The PDK used here is IHP SG13G2 with a modified .lib file: the timing, capacitance and power values were changed, while the .lef, .gds and wire RC files are unchanged. All results below are for the modified .lib, and differ from what the original PDK gives.

**config.mk**
```make
export PLATFORM = ihp-sg13g2
export DESIGN_NAME = fifo_1r1w
export DESIGN_NICKNAME = d
export VERILOG_FILES = /design/src/rtl/fifo_1r1w.sv
export SDC_FILE = /design/constraint.sdc
export NUM_CORES = 1
export LEC_CHECK = 0
export ABC_AREA = 1
export CORE_UTILIZATION = 62
export DETAILED_ROUTE_END_ITERATION = 8
export DONT_BUFFER_PORTS = 1
export HOLD_SLACK_MARGIN = 0.08
export LIB_FILES = /design/modified/sg13g2_stdcell_typ_1p20V_25C.lib
export PLACE_DENSITY = 0.81
export RECOVER_POWER = 100
export SKIP_LAST_GASP = 1
export SYNTH_ARGS = -nofsm -noshare
export SYNTH_HDL_FRONTEND = slang
export SYNTH_SLANG_ARGS = --single-unit
```
**constraint.sdc**
```tcl
create_clock -name i_clk -period 1.5 [get_ports i_clk]
set_input_delay 0.15 -clock i_clk [delete_from_list [all_inputs] [get_ports i_clk]]
set_output_delay 0.15 -clock i_clk [all_outputs]
set_load 0.01 [all_outputs]
```
**src/rtl/fifo_1r1w.sv**
```systemverilog
// Synchronous 1R1W FIFO with registered read data (one-cycle read latency).
// Define FIFO_1R1W_ERR_FLAGS_EN to add sticky o_overflow/o_underflow outputs.
module fifo_1r1w #(
  parameter int unsigned DWIDTH = 32,
  parameter int unsigned DEPTH  = 3
) (
  input  logic                       i_clk,
  input  logic                       i_rst_n,
  input  logic                       i_push,
  output logic                       o_full,
  input  logic [DWIDTH-1:0]          i_wdata,
  input  logic                       i_pop,
  output logic                       o_empty,
  output logic [DWIDTH-1:0]          o_rdata,
  output logic                       o_rvalid,
  output logic [$clog2(DEPTH+1)-1:0] o_count
`ifdef FIFO_1R1W_ERR_FLAGS_EN
  ,
  output logic                       o_overflow,
  output logic                       o_underflow
`endif
);

  localparam int unsigned PW = $clog2(DEPTH);
  localparam int unsigned CW = $clog2(DEPTH+1);

  logic [DWIDTH-1:0] mem [DEPTH];
  logic [PW-1:0]     wr_ptr;
  logic [PW-1:0]     rd_ptr;
  logic              push_ok;
  logic              pop_ok;

  assign o_full  = (o_count == CW'(DEPTH));
  assign o_empty = (o_count == '0);
  assign push_ok = i_push && !o_full;
  assign pop_ok  = i_pop && !o_empty;

  // Storage is deliberately left out of reset.
  always_ff @(posedge i_clk) begin
    if (push_ok) mem[wr_ptr] <= i_wdata;
  end

  always_ff @(posedge i_clk or negedge i_rst_n) begin
    if (!i_rst_n) begin
      wr_ptr   <= '0;
      rd_ptr   <= '0;
      o_count  <= '0;
      o_rdata  <= '0;
      o_rvalid <= 1'b0;
    end else begin
      o_rvalid <= pop_ok;
      if (push_ok) begin
        // Explicit wrap keeps non-power-of-two depths correct.
        if (wr_ptr == PW'(DEPTH-1)) wr_ptr <= '0;
        else                        wr_ptr <= wr_ptr + 1'b1;
      end
      if (pop_ok) begin
        o_rdata <= mem[rd_ptr];
        if (rd_ptr == PW'(DEPTH-1)) rd_ptr <= '0;
        else                        rd_ptr <= rd_ptr + 1'b1;
      end
      unique case ({push_ok, pop_ok})
        2'b10:   o_count <= o_count + 1'b1;
        2'b01:   o_count <= o_count - 1'b1;
        default: o_count <= o_count;
      endcase
    end
  end

`ifdef FIFO_1R1W_ERR_FLAGS_EN
  always_ff @(posedge i_clk or negedge i_rst_n) begin
    if (!i_rst_n) begin
      o_overflow  <= 1'b0;
      o_underflow <= 1'b0;
    end else begin
      if (i_push && o_full)  o_overflow  <= 1'b1;
      if (i_pop  && o_empty) o_underflow <= 1'b1;
    end
  end
`endif

endmodule
```
**ihp-sg13g2_excerpts/config.mk**
```make
# Excerpt of ihp-sg13g2/config.mk
# The design's config.mk overrides what is set with ?=.
export DONT_USE_CELLS += \
sg13g2_lgcp_1 \
sg13g2_sighold \
sg13g2_slgcp_1 \
sg13g2_dfrbp_2
export IO_PLACER_V ?= Metal2
export IO_PLACER_H ?= Metal3
export MIN_ROUTING_LAYER    ?= Metal2
export MAX_ROUTING_LAYER    ?= Metal5
```
**ihp-sg13g2_excerpts/tech.lef**
```lef
# Excerpt of ihp-sg13g2/lef/sg13g2_tech.lef
LAYER Metal2
  TYPE ROUTING ;
  DIRECTION VERTICAL ;
  PITCH 0.48 ;
  WIDTH 0.20 ;
END Metal2
LAYER Metal3
  TYPE ROUTING ;
  DIRECTION HORIZONTAL ;
  PITCH 0.42 ;
  WIDTH 0.20 ;
END Metal3
LAYER Metal4
  TYPE ROUTING ;
  DIRECTION VERTICAL ;
  PITCH 0.48 ;
  WIDTH 0.20 ;
END Metal4
LAYER Metal5
  TYPE ROUTING ;
  DIRECTION HORIZONTAL ;
  PITCH 0.42 ;
  WIDTH 0.20 ;
END Metal5
# Excerpt of ihp-sg13g2/lef/sg13g2_stdcell.lef
SITE CoreSite
  CLASS CORE ;
  SIZE 0.48 BY 3.78 ;
END CoreSite
```
**ihp-sg13g2_excerpts/setRC.tcl**
```tcl
# Excerpt of ihp-sg13g2/setRC.tcl
# kohm/um and pF/um, for estimates until the routed wires are extracted.
set_layer_rc -layer Metal2 -resistance 2.53519E-03 -capacitance 1.69121E-04
set_layer_rc -layer Metal3 -resistance 1.54329E-03 -capacitance 1.82832E-04
set_layer_rc -layer Metal4 -resistance 6.31424E-04 -capacitance 1.66454E-04
set_layer_rc -layer Metal5 -resistance 6.84051E-04 -capacitance 8.57431E-05
set_wire_rc -signal -resistance 2.07259E-03 -capacitance 1.73072E-04
set_wire_rc -clock -resistance 2.48603E-03 -capacitance 1.44812E-04
```
**ihp-sg13g2_excerpts/modified/cells.lib**
```liberty
/* modified .lib: these are not the original PDK's values */
/* An excerpt, not the whole library; the values are the modified ones that the flow read. It holds,
   for a selection of cell families, the type with the most instances after synthesis (run 1). It
   also covers part of the worst setup path after synthesis (run 1). Some of that path's arcs have
   their delay table, with only the index points near the path's slews and loads. Further tables are
   examples, with their first few index points only. Other cells, attributes and tables are omitted.
   */
/* /design/modified/sg13g2_stdcell_typ_1p20V_25C.lib (modified) */
library (sg13g2_stdcell_typ_1p20V_25C) {
  delay_model : table_lookup;
  capacitive_load_unit (1,pf);
  leakage_power_unit : "1pW";
  time_unit : "1ns";
  voltage_unit : "1V";
  input_threshold_pct_fall : 50;
  input_threshold_pct_rise : 50;
  nom_voltage : 1.2;
  output_threshold_pct_fall : 50;
  output_threshold_pct_rise : 50;
  slew_lower_threshold_pct_fall : 20;
  slew_lower_threshold_pct_rise : 20;
  slew_upper_threshold_pct_fall : 80;
  slew_upper_threshold_pct_rise : 80;
  power_lut_template (POWER_7x7ds1) {
    variable_1 : input_transition_time;
    variable_2 : total_output_net_capacitance;
  }
  lu_table_template (TIMING_DELAY_7x7ds1) {
    variable_1 : input_net_transition;
    variable_2 : total_output_net_capacitance;
  }
  power_lut_template (passive_POWER_7x1ds1) {
    variable_1 : input_transition_time;
  }
  cell (sg13g2_a21o_1) {
    area : 12.7008;
    cell_leakage_power : 98.1435;
    pin (X) {
      direction : "output";
      function : "((A1*A2)+B1)";
      max_capacitance : 0.3;
      timing () {
        related_pin : "A1";
        timing_sense : positive_unate;
        timing_type : combinational;
        cell_rise (TIMING_DELAY_7x7ds1) {
          index_1 ("0.0186, 0.0966");
          index_2 ("0.001, 0.0234, 0.039");
          values ( \
            "0.122768, 0.230219, 0.297119", \
            "0.177297, 0.284938, 0.351806" \
          );
        }
      }
    }
    pin (A1) {
      direction : "input";
      capacitance : 0.00285346;
    }
    pin (A2) {
      direction : "input";
      capacitance : 0.00294771;
    }
    pin (B1) {
      direction : "input";
      capacitance : 0.00276321;
    }
  }
  cell (sg13g2_buf_16) {
    area : 45.36;
    pin (X) {
      direction : "output";
      function : "A";
      max_capacitance : 4.8;
      timing () {
        related_pin : "A";
        timing_sense : positive_unate;
        timing_type : combinational;
        cell_fall (TIMING_DELAY_7x7ds1) {
          index_1 ("0.0186, 0.0966");
          index_2 ("0.001, 0.3744, 0.624");
          values ( \
            "0.0814285, 0.167132, 0.213252", \
            "0.129203, 0.216576, 0.262582" \
          );
        }
      }
    }
    pin (A) {
      direction : "input";
      capacitance : 0.0180729;
    }
  }
  cell (sg13g2_buf_4) {
    area : 14.5152;
    pin (X) {
      direction : "output";
      function : "A";
      max_capacitance : 1.2;
      timing () {
        related_pin : "A";
        timing_sense : positive_unate;
        timing_type : combinational;
        cell_rise (TIMING_DELAY_7x7ds1) {
          index_1 ("0.0186, 0.0966");
          index_2 ("0.001, 0.0936");
          values ( \
            "0.0914129, 0.188949", \
            "0.145205, 0.244267" \
          );
        }
      }
    }
    pin (A) {
      direction : "input";
      capacitance : 0.00392428;
    }
  }
  cell (sg13g2_buf_8) {
    area : 23.5872;
    cell_leakage_power : 512.591;
    pin (X) {
      direction : "output";
      function : "A";
      max_capacitance : 2.4;
    }
    pin (A) {
      direction : "input";
      capacitance : 0.00907973;
    }
  }
  cell (sg13g2_dfrbpq_1) {
    area : 48.9888;
    cell_leakage_power : 439.044;
    pin (Q) {
      direction : "output";
      function : "IQ";
      max_capacitance : 0.3;
      timing () {
        related_pin : "CLK";
        timing_sense : non_unate;
        timing_type : rising_edge;
        cell_rise (TIMING_DELAY_7x7ds1) {
          index_1 ("0.0186, 0.0966, 0.174");
          index_2 ("0.039, 0.0648");
          values ( \
            "0.421146, 0.53542", \
            "0.481983, 0.595687", \
            "0.522587, 0.636273" \
          );
        }
      }
    }
    pin (CLK) {
      direction : "input";
      capacitance : 0.00274198;
      internal_power () {
        rise_power (passive_POWER_7x1ds1) {
          index_1 ("0.0186, 0.0966");
          values ( \
            "0.0130352, 0.0125794" \
          );
        }
      }
    }
    pin (D) {
      direction : "input";
      capacitance : 0.00140542;
    }
    pin (RESET_B) {
      direction : "input";
      capacitance : 0.00503579;
    }
    ff (IQ,IQN) {
      clear : "RESET_B'";
      clocked_on : "CLK";
      next_state : "D";
    }
  }
  cell (sg13g2_inv_1) {
    area : 5.4432;
    cell_leakage_power : 49.1425;
    pin (Y) {
      direction : "output";
      function : "!(A)";
      max_capacitance : 0.3;
    }
    pin (A) {
      direction : "input";
      capacitance : 0.00364166;
    }
  }
  cell (sg13g2_inv_8) {
    area : 18.144;
    pin (Y) {
      direction : "output";
      function : "!(A)";
      max_capacitance : 2.4;
      timing () {
        related_pin : "A";
        timing_sense : negative_unate;
        timing_type : combinational;
        cell_fall (TIMING_DELAY_7x7ds1) {
          index_1 ("0.0966, 0.174, 0.3294");
          index_2 ("0.001, 0.1872, 0.312");
          values ( \
            "0.0329499, 0.124959, 0.165274", \
            "0.0410429, 0.160942, 0.208347", \
            "0.0511148, 0.214769, 0.275889" \
          );
        }
      }
    }
    pin (A) {
      direction : "input";
      capacitance : 0.0285124;
    }
  }
  cell (sg13g2_nand2_1) {
    area : 7.2576;
    cell_leakage_power : 62.5591;
    pin (Y) {
      direction : "output";
      function : "!(A*B)";
      max_capacitance : 0.3;
      timing () {
        related_pin : "A";
        timing_sense : negative_unate;
        timing_type : combinational;
        cell_rise (TIMING_DELAY_7x7ds1) {
          index_1 ("0.0186, 0.0966, 0.174");
          index_2 ("0.001, 0.0234");
          values ( \
            "0.0286247, 0.109444", \
            "0.0550691, 0.163186", \
            "0.0682659, 0.205768" \
          );
        }
      }
    }
    pin (A) {
      direction : "input";
      capacitance : 0.00372285;
    }
    pin (B) {
      direction : "input";
      capacitance : 0.00384177;
    }
  }
  cell (sg13g2_nor2_1) {
    area : 7.2576;
    cell_leakage_power : 53.9003;
    pin (Y) {
      direction : "output";
      function : "!(A+B)";
      max_capacitance : 0.3;
      internal_power () {
        related_pin : "B";
        rise_power (POWER_7x7ds1) {
          index_1 ("0.0186, 0.0966");
          index_2 ("0.001, 0.0234, 0.039");
          values ( \
            "0.00201821, 0.00239569, 0.00239796", \
            "0.00194284, 0.00216684, 0.00219893" \
          );
        }
      }
    }
    pin (A) {
      direction : "input";
      capacitance : 0.00370963;
    }
    pin (B) {
      direction : "input";
      capacitance : 0.00356125;
    }
  }
  cell (sg13g2_nor2_2) {
    area : 10.8864;
    pin (Y) {
      direction : "output";
      function : "!(A+B)";
      max_capacitance : 0.3;
      timing () {
        related_pin : "B";
        timing_sense : negative_unate;
        timing_type : combinational;
        cell_fall (TIMING_DELAY_7x7ds1) {
          index_1 ("0.0186, 0.0966");
          index_2 ("0.001, 0.0234");
          values ( \
            "0.0219304, 0.0528475", \
            "0.042883, 0.0966253" \
          );
        }
      }
    }
    pin (A) {
      direction : "input";
      capacitance : 0.00708005;
    }
    pin (B) {
      direction : "input";
      capacitance : 0.00683727;
    }
  }
  cell (sg13g2_o21ai_1) {
    area : 9.072;
    cell_leakage_power : 88.648;
    pin (Y) {
      direction : "output";
      function : "!((A1+A2)*B1)";
      max_capacitance : 0.3;
      timing () {
        related_pin : "A2";
        timing_sense : negative_unate;
        timing_type : combinational;
        cell_rise (TIMING_DELAY_7x7ds1) {
          index_1 ("0.0186, 0.0966");
          index_2 ("0.001, 0.0234, 0.039");
          values ( \
            "0.0590686, 0.218528, 0.326973", \
            "0.0887764, 0.254512, 0.363313" \
          );
        }
      }
      internal_power () {
        related_pin : "B1";
        rise_power (POWER_7x7ds1) {
          index_1 ("0.0186, 0.0966");
          index_2 ("0.001, 0.0234, 0.039");
          values ( \
            "0.00181245, 0.00236207, 0.00235391", \
            "0.00164831, 0.00210947, 0.00215118" \
          );
        }
      }
    }
    pin (A1) {
      direction : "input";
      capacitance : 0.00286582;
    }
    pin (A2) {
      direction : "input";
      capacitance : 0.00283951;
    }
    pin (B1) {
      direction : "input";
      capacitance : 0.00272819;
    }
  }
  cell (sg13g2_tiehi) {
    area : 7.2576;
    cell_leakage_power : 56.3241;
    pin (L_HI) {
      direction : "output";
      function : "1";
    }
  }
  cell (sg13g2_xnor2_1) {
    area : 14.5152;
    cell_leakage_power : 169.447;
    pin (Y) {
      direction : "output";
      function : "!(A^B)";
      max_capacitance : 0.3;
      timing () {
        related_pin : "A";
        timing_sense : non_unate;
        timing_type : combinational;
        cell_rise (TIMING_DELAY_7x7ds1) {
          index_1 ("0.0186, 0.0966, 0.174");
          index_2 ("0.001, 0.0234");
          values ( \
            "0.0614676, 0.210649", \
            "0.0925897, 0.246999", \
            "0.111923, 0.278395" \
          );
        }
      }
    }
    pin (A) {
      direction : "input";
      capacitance : 0.00584666;
    }
    pin (B) {
      direction : "input";
      capacitance : 0.00529184;
    }
  }
}
```
# results with the modified .lib
# Yosys cells after proc, flatten, opt, wreduce, memory -nomap -nowiden
# Memories as Yosys holds them, arrays and structs flattened. A register that Yosys moved wholly into a read port is not among the register bits.
# Cells that the tools add are included.
# totals
register_bits,7
word_cells,26
memories,1
ramBits,96
output_inout_bits,37
# classes
n_reduce_logical,7
eq_ne,5
muxes,5
n_addsub,4
# mem_list
name,words,word_bits,read_ports,rd_clocked_by_memory_dff,wr,line,source
mem,3,32,1,1,1,27,logic [DWIDTH-1:0] mem [DEPTH];
# ops
cell,n
$eq A2 B2 Y1 const B,4
$add A2 B1 Y2 const B,3
$mux W2,2
$pmux W2 S2,1
$logic_not A1 Y1,3
$eq A2 B1 Y1 const B,1
$logic_and A1 B1 Y1,2
$logic_not A2 Y1,1
$mux W1,2
$reduce_bool A2 Y1,1
$sub A2 B1 Y2 const B,1

# Logic depth before layout (Yosys ltp)
# Gate-level depths: netlist (run 1).
# depth
depth_word,5
ltp_mapped,8
mapped_depth_nobuf,5

# Worst setup path before layout (run 1)
# Ideal clock, no wire load.
# synth_path
path_kind,flip-flop to flip-flop
startpoint,register o_count[1]
endpoint,memory mem[1][0]
setup_ps,202
synth_period_minus_slack_ps,1358
stages_incl_launch_ff,8
slack_ps,142
arrival_time_ps,1156
cell_sequence,dfrbpq_1 > inv_8 > o21ai_1 > buf_4 > nor2_2 > buf_16 > buf_16 > o21ai_1
# synth_via
elab_chain_len,5
# synth_rtl
element,line,source
start: declaration,16,output logic [$clog2(DEPTH+1)-1:0] o_count
start signal: assignment,63,2'b10: o_count <= o_count + 1'b1;
start signal: assignment,64,2'b01: o_count <= o_count - 1'b1;
start signal: assignment,65,default: o_count <= o_count;
$eq A2 B2 Y1,33,assign o_full = (o_count == CW'(DEPTH));
$logic_not A1 Y1,35,assign push_ok = i_push && !o_full;
$logic_and A1 B1 Y1,35,
$mux W1,40,if (push_ok) mem[wr_ptr] <= i_wdata;
$mux W1 (not written as such),40,
end: declaration,27,
# No other way between the ends.

# Worst setup path after layout (run 1)
# layout_path
startpoint,register o_count[1]
endpoint,memory mem[0][4]
# The elaborated chain is that of the path after synthesis.

# The excerpt's cells in the synthesized netlist (run 1)
# synth_cell_usage
cell,n,area_um2
o21ai_1,138,1251.9
dfrbpq_1,135,6613.5
nor2_1,114,827.4
inv_1,101,549.8
nand2_1,82,595.1
buf_8,13,306.6
buf_16,10,453.6
buf_4,7,101.6
nor2_2,6,65.3
xnor2_1,2,29.0
a21o_1,2,25.4
inv_8,1,18.1
tiehi,1,7.3
types not in the excerpt (7),77,767.5
total,689,11612.2

# Worst setup path after synthesis (run 1), arc by arc
# Ideal clock, no wire load.
# synth_path_start
path_kind,flip-flop to flip-flop
launch_clock_arrival_ns,0.0000
# synth_arcs
cell,arc,edge_in_out,input_transition_ns,output_load_pF,cell_delay_ns
dfrbpq_1,CLK to Q,rise to rise,0.0000,0.0490,0.4512
inv_8,A to Y,rise to fall,0.3273,0.0089,0.0579
o21ai_1,A2 to Y,fall to rise,0.0494,0.0041,0.0932
buf_4,A to X,rise to rise,0.0818,0.0337,0.1699
nor2_2,B to Y,rise to fall,0.0673,0.0215,0.0764
buf_16,A to X,fall to fall,0.0574,0.0984,0.1277
buf_16,A to X,fall to fall,0.0455,0.0586,0.1112
o21ai_1,A2 to Y,fall to rise,0.0357,0.0014,0.0684
# synth_path_end
arrival_time_ns,1.1559
t_required_ns,1.2984
slack_ns,0.1425

# results with the modified .lib
==> run_results.csv, run 1 <==
group,metric,value,unit
setup_path,reg2reg_to,"mem[0][4]",
routing,wirelength,21.1,mm
setup_path,path_class,"flop to flop",
clock_tree,numCtsBuffers,49,
global_route,grt_pass1_vias,4944,
routing,first_pass_iters,4,
synthesis,synthDistinctLibCells,20,
setup_path,worstSetupEndpointType,"flop",
clock_tree,htree_levels,5,
routing,vias,4984,
global_route,grt_overflow,0,
synthesis,syn-cell-area,11600,µm²
timing,drv_fanout,2,
floorplan,taps,0,
final_layout,area_growth,19.7,%
run_status,status,"finished with violations",
clock_tree,clock_sinks,135,
global_route,globalRouteTotalUtil,9.77,%
setup_path,critPathMaxFanout,7,
hold_path,hp-start,"i_wdata[11]",
setup_path,max_stage_delay,380,ps
synthesis,seq_area_frac_synth,57.0,%
timing,setup_violations,0,
placement,routabilityCongestion,0.483,
timing,fin_crit_sh,97.9,%
final_layout,drive_gt1_share,16.8,%
timing,tns,0,ps
setup_path,cp.arrival,1840,ps
placement,port_buffers,0,
floorplan,die_x,172,µm
clock_tree,cts_buffer_depth,3,
setup_path,crit_slowest_cell,"dfrbpq_2",
power,power.total,15200,µW
routing,ant_nets,0,
setup_path,path_cells,"inv_8 > o21ai_1 > buf_2 > nor2_2 > buf_8 > buf_8 > nand2_1 > o21ai_1",
setup_path,worst-path-buf-inv,4,
setup_path,critPathTopFamily,"buffers and inverters",
routing,drtIter0Drc,226,
setup_path,start_kind,"flop",
floorplan,core-area,18000,µm²
clock_tree,clk_pin_slew,50,ps
floorplan,fp-row-count,35,
synthesis,netlist_instances,689,
timing,tightest_slew,780,ps
placement,placed_area,12100,µm²
placement,dpl.hpwl,14.8,mm
setup_path,cp_data_required_time,1870,ps
power,power.leakage,0.318,µW
floorplan,die_y,172,µm
timing,slew_violations,0,
routing,wl_per_cell,23.0,µm
setup_path,reg2reg_from,"o_count[1]",
timing,max_freq,681,MHz
power,peakVddDrop,9.12,mV
timing,min_period,1470,ps
global_route,grt_pass1_wl,33.0,mm
power,powerDensity,1100,nW/µm²
timing,clock_skew,14.0,ps
hold_path,worstHoldEndpoint,"mem[0][11]",
floorplan,start_util,64.4,%
synthesis,ys_ff_latch,135,
synthesis,ys_warn_count,1,
final_layout,fin_util,77.0,%
timing,maxSlewHeadroom,68.9,%
clock_tree,cts_tree,"done",
routing,drc,0,
hold_path,min_path_type,"input pin to flop",
hold_path,min_path_cells,3,
clock_tree,clock_latency,590,ps
run_status,violations,"fanout limit",
setup_path,worst_r2r_path_depth,8,
final_layout,final_nets,945,
clock_tree,cts_root_buf,"buf_4",
timing,finalHoldViolations,0,
synthesis,avgSynthCellArea,16.9,µm²
floorplan,dieArea,29500,µm²
final_layout,n_antenna_cell,0,
final_layout,finalInstanceArea,13900,µm²
run,maxCapViolations,0,
routing,viasPerCell,5.45,
setup_path,rrSetupSlack,30,ps
global_route,antenna_found_initial,0,
floorplan,ioPinCount,73,
timing,grt_setup_unrepaired,"true",
global_route,grt_max_degree,40,
worst max-delay path by stage:
stage / start / end / depth (start not counted) / slack (ps)
4_1_cts: o_count[1] / mem[0][8] / 8 / 20
5_1_grt: o_count[1] / mem[0][4] / 8 / -70
2_1_floorplan: o_count[1] / mem[1][0] / 7 / 140
6_report: o_count[1] / mem[0][4] / 8 / 30
3_5_place_dp: o_count[1] / mem[0][20] / 6 / -60
3_3_place_gp: o_count[1] / mem[2][11] / 6 / 5
cells by family after synthesis:
group                  count (synthesis)  share of synthesized area, %
AND/OR/NAND/NOR                      267                          18.5
buffers and inverters                144                          13.3
AO/OA/AOI/OAI                        140                          11.0
flip-flops                           135                          57.0
XOR/XNOR                               2                         0.250
other                                  1                        0.0625
cell type report:
| type | count | area, µm² |
|---|---|---|
| repair buffers | 113 | 1610 |
| inverters | 105 | 597 |
| fillers | 730 | 4140 |
| flip-flops and latches | 135 | 6620 |
| clock buffers | 56 | 920 |
| tie cells | 96 | 697 |
| multi-input cells | 409 | 3450 |
layout by cell type, fill, tap and decap left out:
cell	n
inv_1	101
inv_2	1
buf_8	35
xnor2_1	2
buf_2	22
dfrbpq_2	3
buf_1	30
buf_4	46
buf_16	1
tiehi	96
dlygate4sd3_1	35
inv_4	2
inv_8	1
o21ai_1	138
nor2_1	113
dfrbpq_1	132
a21o_1	2
nor2_2	7
nor2b_2	1
nor3_1	28
nand2_2	35
nor2b_1	1
nand2_1	82
metal layers:
layer	routed length (µm)	global-route usage [%]
Metal5	16	0
Metal2	11700	26.2
Metal4	772	0.123
Metal3	8550	14.1
repair_timing:
item                                    in CTS  in global routing
endpoints found under the setup margin      85                 63
pin swaps                                    1                  2
hold buffers                                34                  2
gates resized for setup                      3                 29
setup buffers                                2                  6
endpoints found under the hold margin      154                 39
power by group:
part / internal (µW) / total [µW] / switching, µW
clock: 1330 / 2370 / 1040
sequential: 8630 / 9270 / 636
combinational: 1390 / 3600 / 2200
total: 11400 / 15200 / 3880
flip-flops by register name (all words and copies together) (netlist names):
| name | count |
|---|---|
| o_rdata | 32 |
| o_count | 2 |
| rd_ptr | 2 |
| mem | 96 |
| o_rvalid | 1 |
| wr_ptr | 2 |
Yosys cell counts:
cell / count / area [µm²]
a21o_1: 2 / 25.4
buf_16: 10 / 454
buf_2: 9 / 81.6
buf_4: 7 / 102
buf_8: 13 / 307
dfrbpq_1: 135 / 6610
inv_1: 101 / 550
inv_2: 1 / 7.26
inv_4: 2 / 21.8
inv_8: 1 / 18.1
nand2_1: 82 / 595
nand2_2: 35 / 381
nor2_1: 114 / 827
nor2_2: 6 / 65.3
nor2b_1: 1 / 9.07
nor2b_2: 1 / 12.7
nor3_1: 28 / 254
o21ai_1: 138 / 1250
tiehi: 1 / 7.26
xnor2_1: 2 / 29.0
worst reg2reg max path: cells and delay by family (launching register included):
family	cells	stage delay (ps)
simple gates	2	260
compound gates	2	110
flops	1	380
buf+inv	4	500
per-stage QoR:
stage	hold slack, ps	instances	setup WS, ps
global placement	277	814	4.54
finish	255	914	31.7
global route	226	914	-67.2
CTS	-285	906	19.5
detailed placement	281	814	-56.5
floorplan	272	784	142
(Power assumes the default switching activity.)
==> run 2: changes to the inputs <==
CORE_MARGIN = 25   (was not set)
CORE_UTILIZATION = 60   (was 62)
PLACE_DENSITY = 0.8   (was 0.81)
# results with the modified .lib
==> run 2 against run 1 <==
Net effect:
- combinational power fell by 4%
- the run still ends with fanout limit unresolved
- setup slack got worse by 0.64 ps
- largest power group unchanged
- clock-buffer cell count unchanged
- final cell count decreased by 0.33%
==> run_results.csv, run 2 (synthesis results as in run 1) <==
group,metric,value,unit
clock_tree,cts_root_buf,"buf_4",
final_layout,finalInstanceArea,13700,µm²
final_layout,layout_common_cells,"o21ai_1, dfrbpq_1, nor2_1, inv_1, tiehi",
power,clock_power_share,15.8,%
setup_path,worstSetupEndpoint,"mem[1][4]",
setup_path,critPathMaxFanout,6,
hold_path,min_path_cells,3,
routing,viasPerCell,5.47,
final_layout,fin_util,73.0,%
floorplan,core-area,18800,µm²
run,maxCapViolations,0,
routing,wl_per_cell,24.1,µm
timing,maxSlewHeadroom,67.9,%
final_layout,multi_input_area,3450,µm²
setup_path,path_class,"flop to flop",
global_route,grt_overflow,0,
final_layout,n_antenna_cell,0,
placement,routabilityCongestion,0.530,
setup_path,start_kind,"flop",
routing,wl_metal2,11.5,mm
setup_path,rrSetupSlack,30,ps
timing,tightest_slew,804,ps
floorplan,die_y,189,µm
power,p_int,11200,µW
power,peakVddDrop,18.7,mV
timing,grt_setup_unrepaired,"true",
routing,ant_nets,0,
power,pwr-share-seq,61.4,%
floorplan,ioPinCount,73,
timing,max_freq,681,MHz
routing,top_layer,"Metal5",
setup_path,worstSetupEndpointType,"flop",
power,powerDensity,1100,nW/µm²
setup_path,cp_common_cell,"o21ai_1",
clock_tree,numCtsBuffers,49,
timing,finalHoldViolations,0,
timing,drv_fanout,2,
setup_path,cp_data_required_time,1870,ps
setup_path,critPathTopFamily,"buffers and inverters",
setup_path,max_stage_delay,380,ps
placement,dpl.hpwl,15.4,mm
routing,metal3_length,9.45,mm
clock_tree,cts_tree,"done",
final_layout,drive_gt1_share,17.2,%
routing,drtIter0Drc,283,
final_layout,layout_commonest_cell,"o21ai_1",
global_route,grt_pass1_vias,5134,
floorplan,start_util,61.7,%
routing,wirelength,22.0,mm
setup_path,cp_num_cells,8,
timing,setup_violations,0,
setup_path,worst-path-buf-inv,4,
timing,min_period,1470,ps
timing,slew_violations,0,
floorplan,fp-row-count,36,
setup_path,crit_path_start,"o_count[1]",
power,combPwrFrac,22.8,%
routing,vias,4986,
final_layout,fillers,804,
setup_path,crit_slowest_cell,"dfrbpq_2",
clock_tree,clk_pin_slew,50,ps
run_status,violations,"fanout limit",
global_route,antenna_found_initial,0,
power,p_sw,3890,µW
setup_path,worst_r2r_path_depth,8,
final_layout,largest_reg_flops,96,
clock_tree,cts_buffer_depth,3,
final_layout,final_nets,942,
setup_path,cp.arrival,1830,ps
routing,first_pass_iters,5,
floorplan,taps,0,
placement,port_buffers,0,
global_route,grt_pass1_wl,34.5,mm
power,power.leakage,0.372,µW
floorplan,die_x,189,µm
global_route,globalRouteTotalUtil,8.31,%
clock_tree,clock_latency,590,ps
setup_path,reg2reg_to,"mem[1][4]",
setup_path,reg2reg_from,"o_count[1]",
clock_tree,htree_levels,5,
placement,placed_area,12100,µm²
global_route,grt_max_degree,40,
routing,drc,0,
run_status,status,"finished with violations",
clock_tree,clock_sinks,135,
timing,clock_skew,17.6,ps
final_layout,top_regs,"mem (96), o_rdata (32)",
hold_path,min_path_type,"input pin to flop",
timing,fin_crit_sh,97.9,%
final_layout,area_growth,18.3,%
floorplan,dieArea,35800,µm²
final_layout,regMostFlops,"mem",
setup_path,path_cells,"inv_8 > o21ai_1 > buf_2 > nor2_2 > buf_8 > buf_4 > nand2_1 > o21ai_1",
routing,wl_metal4,989,µm
final_layout,seq_area,6620,µm²
power,switching_share,25.7,%
[run 2: worst min path at each step]
stage | startpoint | endpoint | slack [ps]
2_1_floorplan | i_wdata[14] | mem[0][14] | 270
3_5_place_dp | i_wdata[25] | mem[0][25] | 280
4_1_cts | i_rst_n | o_count[1] | -270
5_1_grt | i_wdata[10] | mem[0][10] | 200
3_3_place_gp | i_wdata[27] | mem[1][27] | 280
6_report | i_wdata[10] | mem[0][10] | 250
[run 2: timing repair]
| action | CTS | global route |
|---|---|---|
| gates cloned | 0 | 0 |
| setup buffers | 2 | 2 |
| endpoints found under the setup margin | 95 | 49 |
| hold buffers | 34 | 2 |
| gates resized for setup | 3 | 19 |
| pin swaps | 1 | 1 |
| hold endpoints to repair | 155 | 39 |
[run 2: tightest hold or removal path: cells and delay by family]
kind | cells | cell delay [ps]
buf+inv | 1 | 510
simple gates | 1 | 80
compound gates | 1 | 40
[run 2: layer usage]
metal	up-vias	global-route usage, %
Metal4	5	0
Metal3	148	13.2
Metal5	-	0
Metal2	2232	20.9
Metal1	2601	-
[run 2: power groups by stage]
stage / clock network, µW / logic (µW) / registers [µW]
after detailed placement: 0 / 3170 / 9390
final: 2390 / 3440 / 9290
after CTS: 2400 / 3310 / 9320
after global placement: 0 / 3030 / 9340
after floorplan: 0 / 2700 / 9160
after global routing: 2580 / 3890 / 9410
[run 2: area by class of cell]
class	instances	share of cell area, %
Multi-Input combinational cell	409	25.1
Sequential cell	135	48.2
Inverter	105	4.35
Timing Repair Buffer	110	10.6
Tie cell	96	5.07
Clock buffer	56	6.70
[run 2: stage by stage]
stage / setup slack [ps] / hold slack [ps] / cells / TNS (ps) / power [µW]
after global placement: 2.64 / 277 / 815 / 0 / 12400
after floorplan: 142 / 272 / 784 / 0 / 11900
after CTS: 0.700 / -271 / 907 / 0 / 15000
after detailed placement: -84.0 / 281 / 815 / -2980 / 12600
after global routing: -56.5 / 203 / 911 / -432 / 15900
final: 31.1 / 246 / 911 / 0 / 15100
==> run 3: changes to the inputs <==
CTS_BUF_LIST = sg13g2_buf_2   (was not set)
CTS_CLUSTER_SIZE = 4   (was not set)
# results with the modified .lib
==> run 3 against run 2 <==
Net effect:
- setup slack lost 57 ps
- largest power group unchanged
- combinational power grew 5%
- the run ends with fanout limit, setup timing unresolved
- via count grew 0.60%
- core utilization shrank 0.40 points
- final cell count grew 0.44%
- clock skew grew 21 ps
- total power shrank 4.9%
- first-iteration DRC count grew 18%
==> run_results.csv, run 3 (synthesis results as in run 1) <==
group,metric,value,unit
clock_tree,cts_buffer_depth,3,
placement,dpl.hpwl,15.4,mm
final_layout,n_antenna_cell,0,
final_layout,multi_input_area,3490,µm²
setup_path,crit_slowest_cell,"dfrbpq_2",
floorplan,taps,0,
final_layout,fin_cells,915,
placement,placed_area,12100,µm²
setup_path,start_kind,"flop",
run_status,status,"finished with violations",
run_status,violations,"fanout limit, setup timing",
timing,setup_violations,1,
routing,wl_per_cell,24.3,µm
floorplan,start_util,61.7,%
routing,ant_nets,0,
setup_path,rrSetupSlack,-30,ps
final_layout,top_regs,"mem (96), o_rdata (32)",
floorplan,dieArea,35800,µm²
timing,drv_fanout,2,
timing,setup_slack,-25.8,ps
timing,max_freq,655,MHz
clock_tree,htree_levels,5,
setup_path,cp.arrival,1940,ps
setup_path,cp_common_cell,"o21ai_1",
global_route,grt_overflow,0,
power,powerDensity,1050,nW/µm²
clock_tree,clock_sinks,135,
global_route,globalRouteTotalUtil,8.15,%
routing,vias,5016,
setup_path,path_class,"flop to flop",
routing,drc,0,
timing,maxSlewHeadroom,67.5,%
power,peakVddDrop,15.4,mV
floorplan,die_y,189,µm
timing,min_period,1530,ps
global_route,grt_pass1_vias,5108,
power,power.leakage,0.375,µW
timing,grt_setup_unrepaired,"true",
clock_tree,numCtsBuffers,49,
setup_path,max_stage_delay,390,ps
final_layout,drive_gt1_share,18.3,%
clock_tree,cts_root_buf,"buf_2",
global_route,grt_max_degree,40,
hold_path,min_path_type,"input pin to flop",
clock_tree,clk_pin_slew,90,ps
timing,fin_crit_sh,102,%
floorplan,die_x,189,µm
final_layout,fin_util,72.6,%
clock_tree,clock_latency,610,ps
timing,whs,222,ps
setup_path,critPathMaxFanout,8,
clock_tree,cts_tree,"done",
floorplan,fp-row-count,36,
placement,routabilityCongestion,0.530,
global_route,antenna_found_initial,0,
floorplan,ioPinCount,73,
final_layout,seq_area,6620,µm²
final_layout,area_growth,17.7,%
floorplan,core-area,18800,µm²
setup_path,path_cells,"inv_8 > o21ai_1 > buf_2 > nor2_2 > buf_8 > buf_1 > nand2_1 > o21ai_1",
setup_path,worstSetupEndpointType,"flop",
final_layout,regMostFlops,"mem",
final_layout,fillers,814,
timing,finalHoldViolations,0,
final_layout,largest_reg_flops,96,
placement,port_buffers,0,
timing,slew_violations,0,
final_layout,finalInstanceArea,13700,µm²
final_layout,final_nets,946,
timing,clock_skew,38.6,ps
placement,placed_cells,815,
run,maxCapViolations,0,
routing,wirelength,22.3,mm
routing,viasPerCell,5.48,
final_layout,layout_commonest_cell,"o21ai_1",
routing,drtIter0Drc,333,
setup_path,cp_data_required_time,1910,ps
placement,pre_cts_slack,-84.0,ps
final_layout,layout_common_cells,"o21ai_1, dfrbpq_1, nor2_1, inv_1, tiehi",
routing,first_pass_iters,4,
timing,tightest_slew,815,ps
global_route,grt_pass1_wl,33.8,mm
## run 3: changes by cell type in the layout (fill, tap and decap cells not counted), sizes merged
cell  before  now
buf      131  135
## run 3: per-layer routing
metal	wire, µm	GRT usage (%)	share of wire (%)
Metal2	12000	20.2	54
Metal3	9550	13.0	43
Metal4	761	0.173	3.4
Metal5	11	0	0.049
## run 3: cell type report
type,instances,area share [%]
multi-input combinational,409,25.6
timing repair buffer,114,12.8
tie,96,5.10
sequential,135,48.4
clock buffer,56,3.72
inverter,105,4.37
## run 3: repair_timing
item	in CTS	in global routing
endpoints found under the setup margin	98	60
setup buffers	1	7
hold buffers	34	2
endpoints found under the hold margin	156	39
resized for setup	3	52
pin swaps	1	4
## run 3: worst max-delay path: cells and delay by family, from the launching register on
kind / cells / cell delay, ps
compound gates: 2 / 120
simple gates: 2 / 270
buf+inv: 4 / 560
flops: 1 / 390
## run 3: report_power, final
group	switching (µW)	internal, µW
Clock	937	576
Combinational	2220	1400
Sequential	660	8600
Total	3810	10600
## run 3: path summary, 6_finish.rpt
kind | from | to | cells after the start
worst max register to register | o_count[1] | mem[2][5] | 8
min in group asynchronous | i_rst_n | o_rdata[5] | 2
worst max-delay path | o_count[1] | mem[2][5] | 8
worst min-delay path | i_wdata[8] | mem[1][8] | 3
worst min register to register | mem[2][2] | mem[2][2] | 2
max in group asynchronous | i_rst_n | o_rdata[13] | 2
## run 3: through the flow
step / TNS (ps) / power (µW)
floorplan: 0 / 11900
CTS: 0 / 14100
global route: -2040 / 15100
detailed placement: -2980 / 12600
finish: -25.8 / 14400
global placement: 0 / 12400
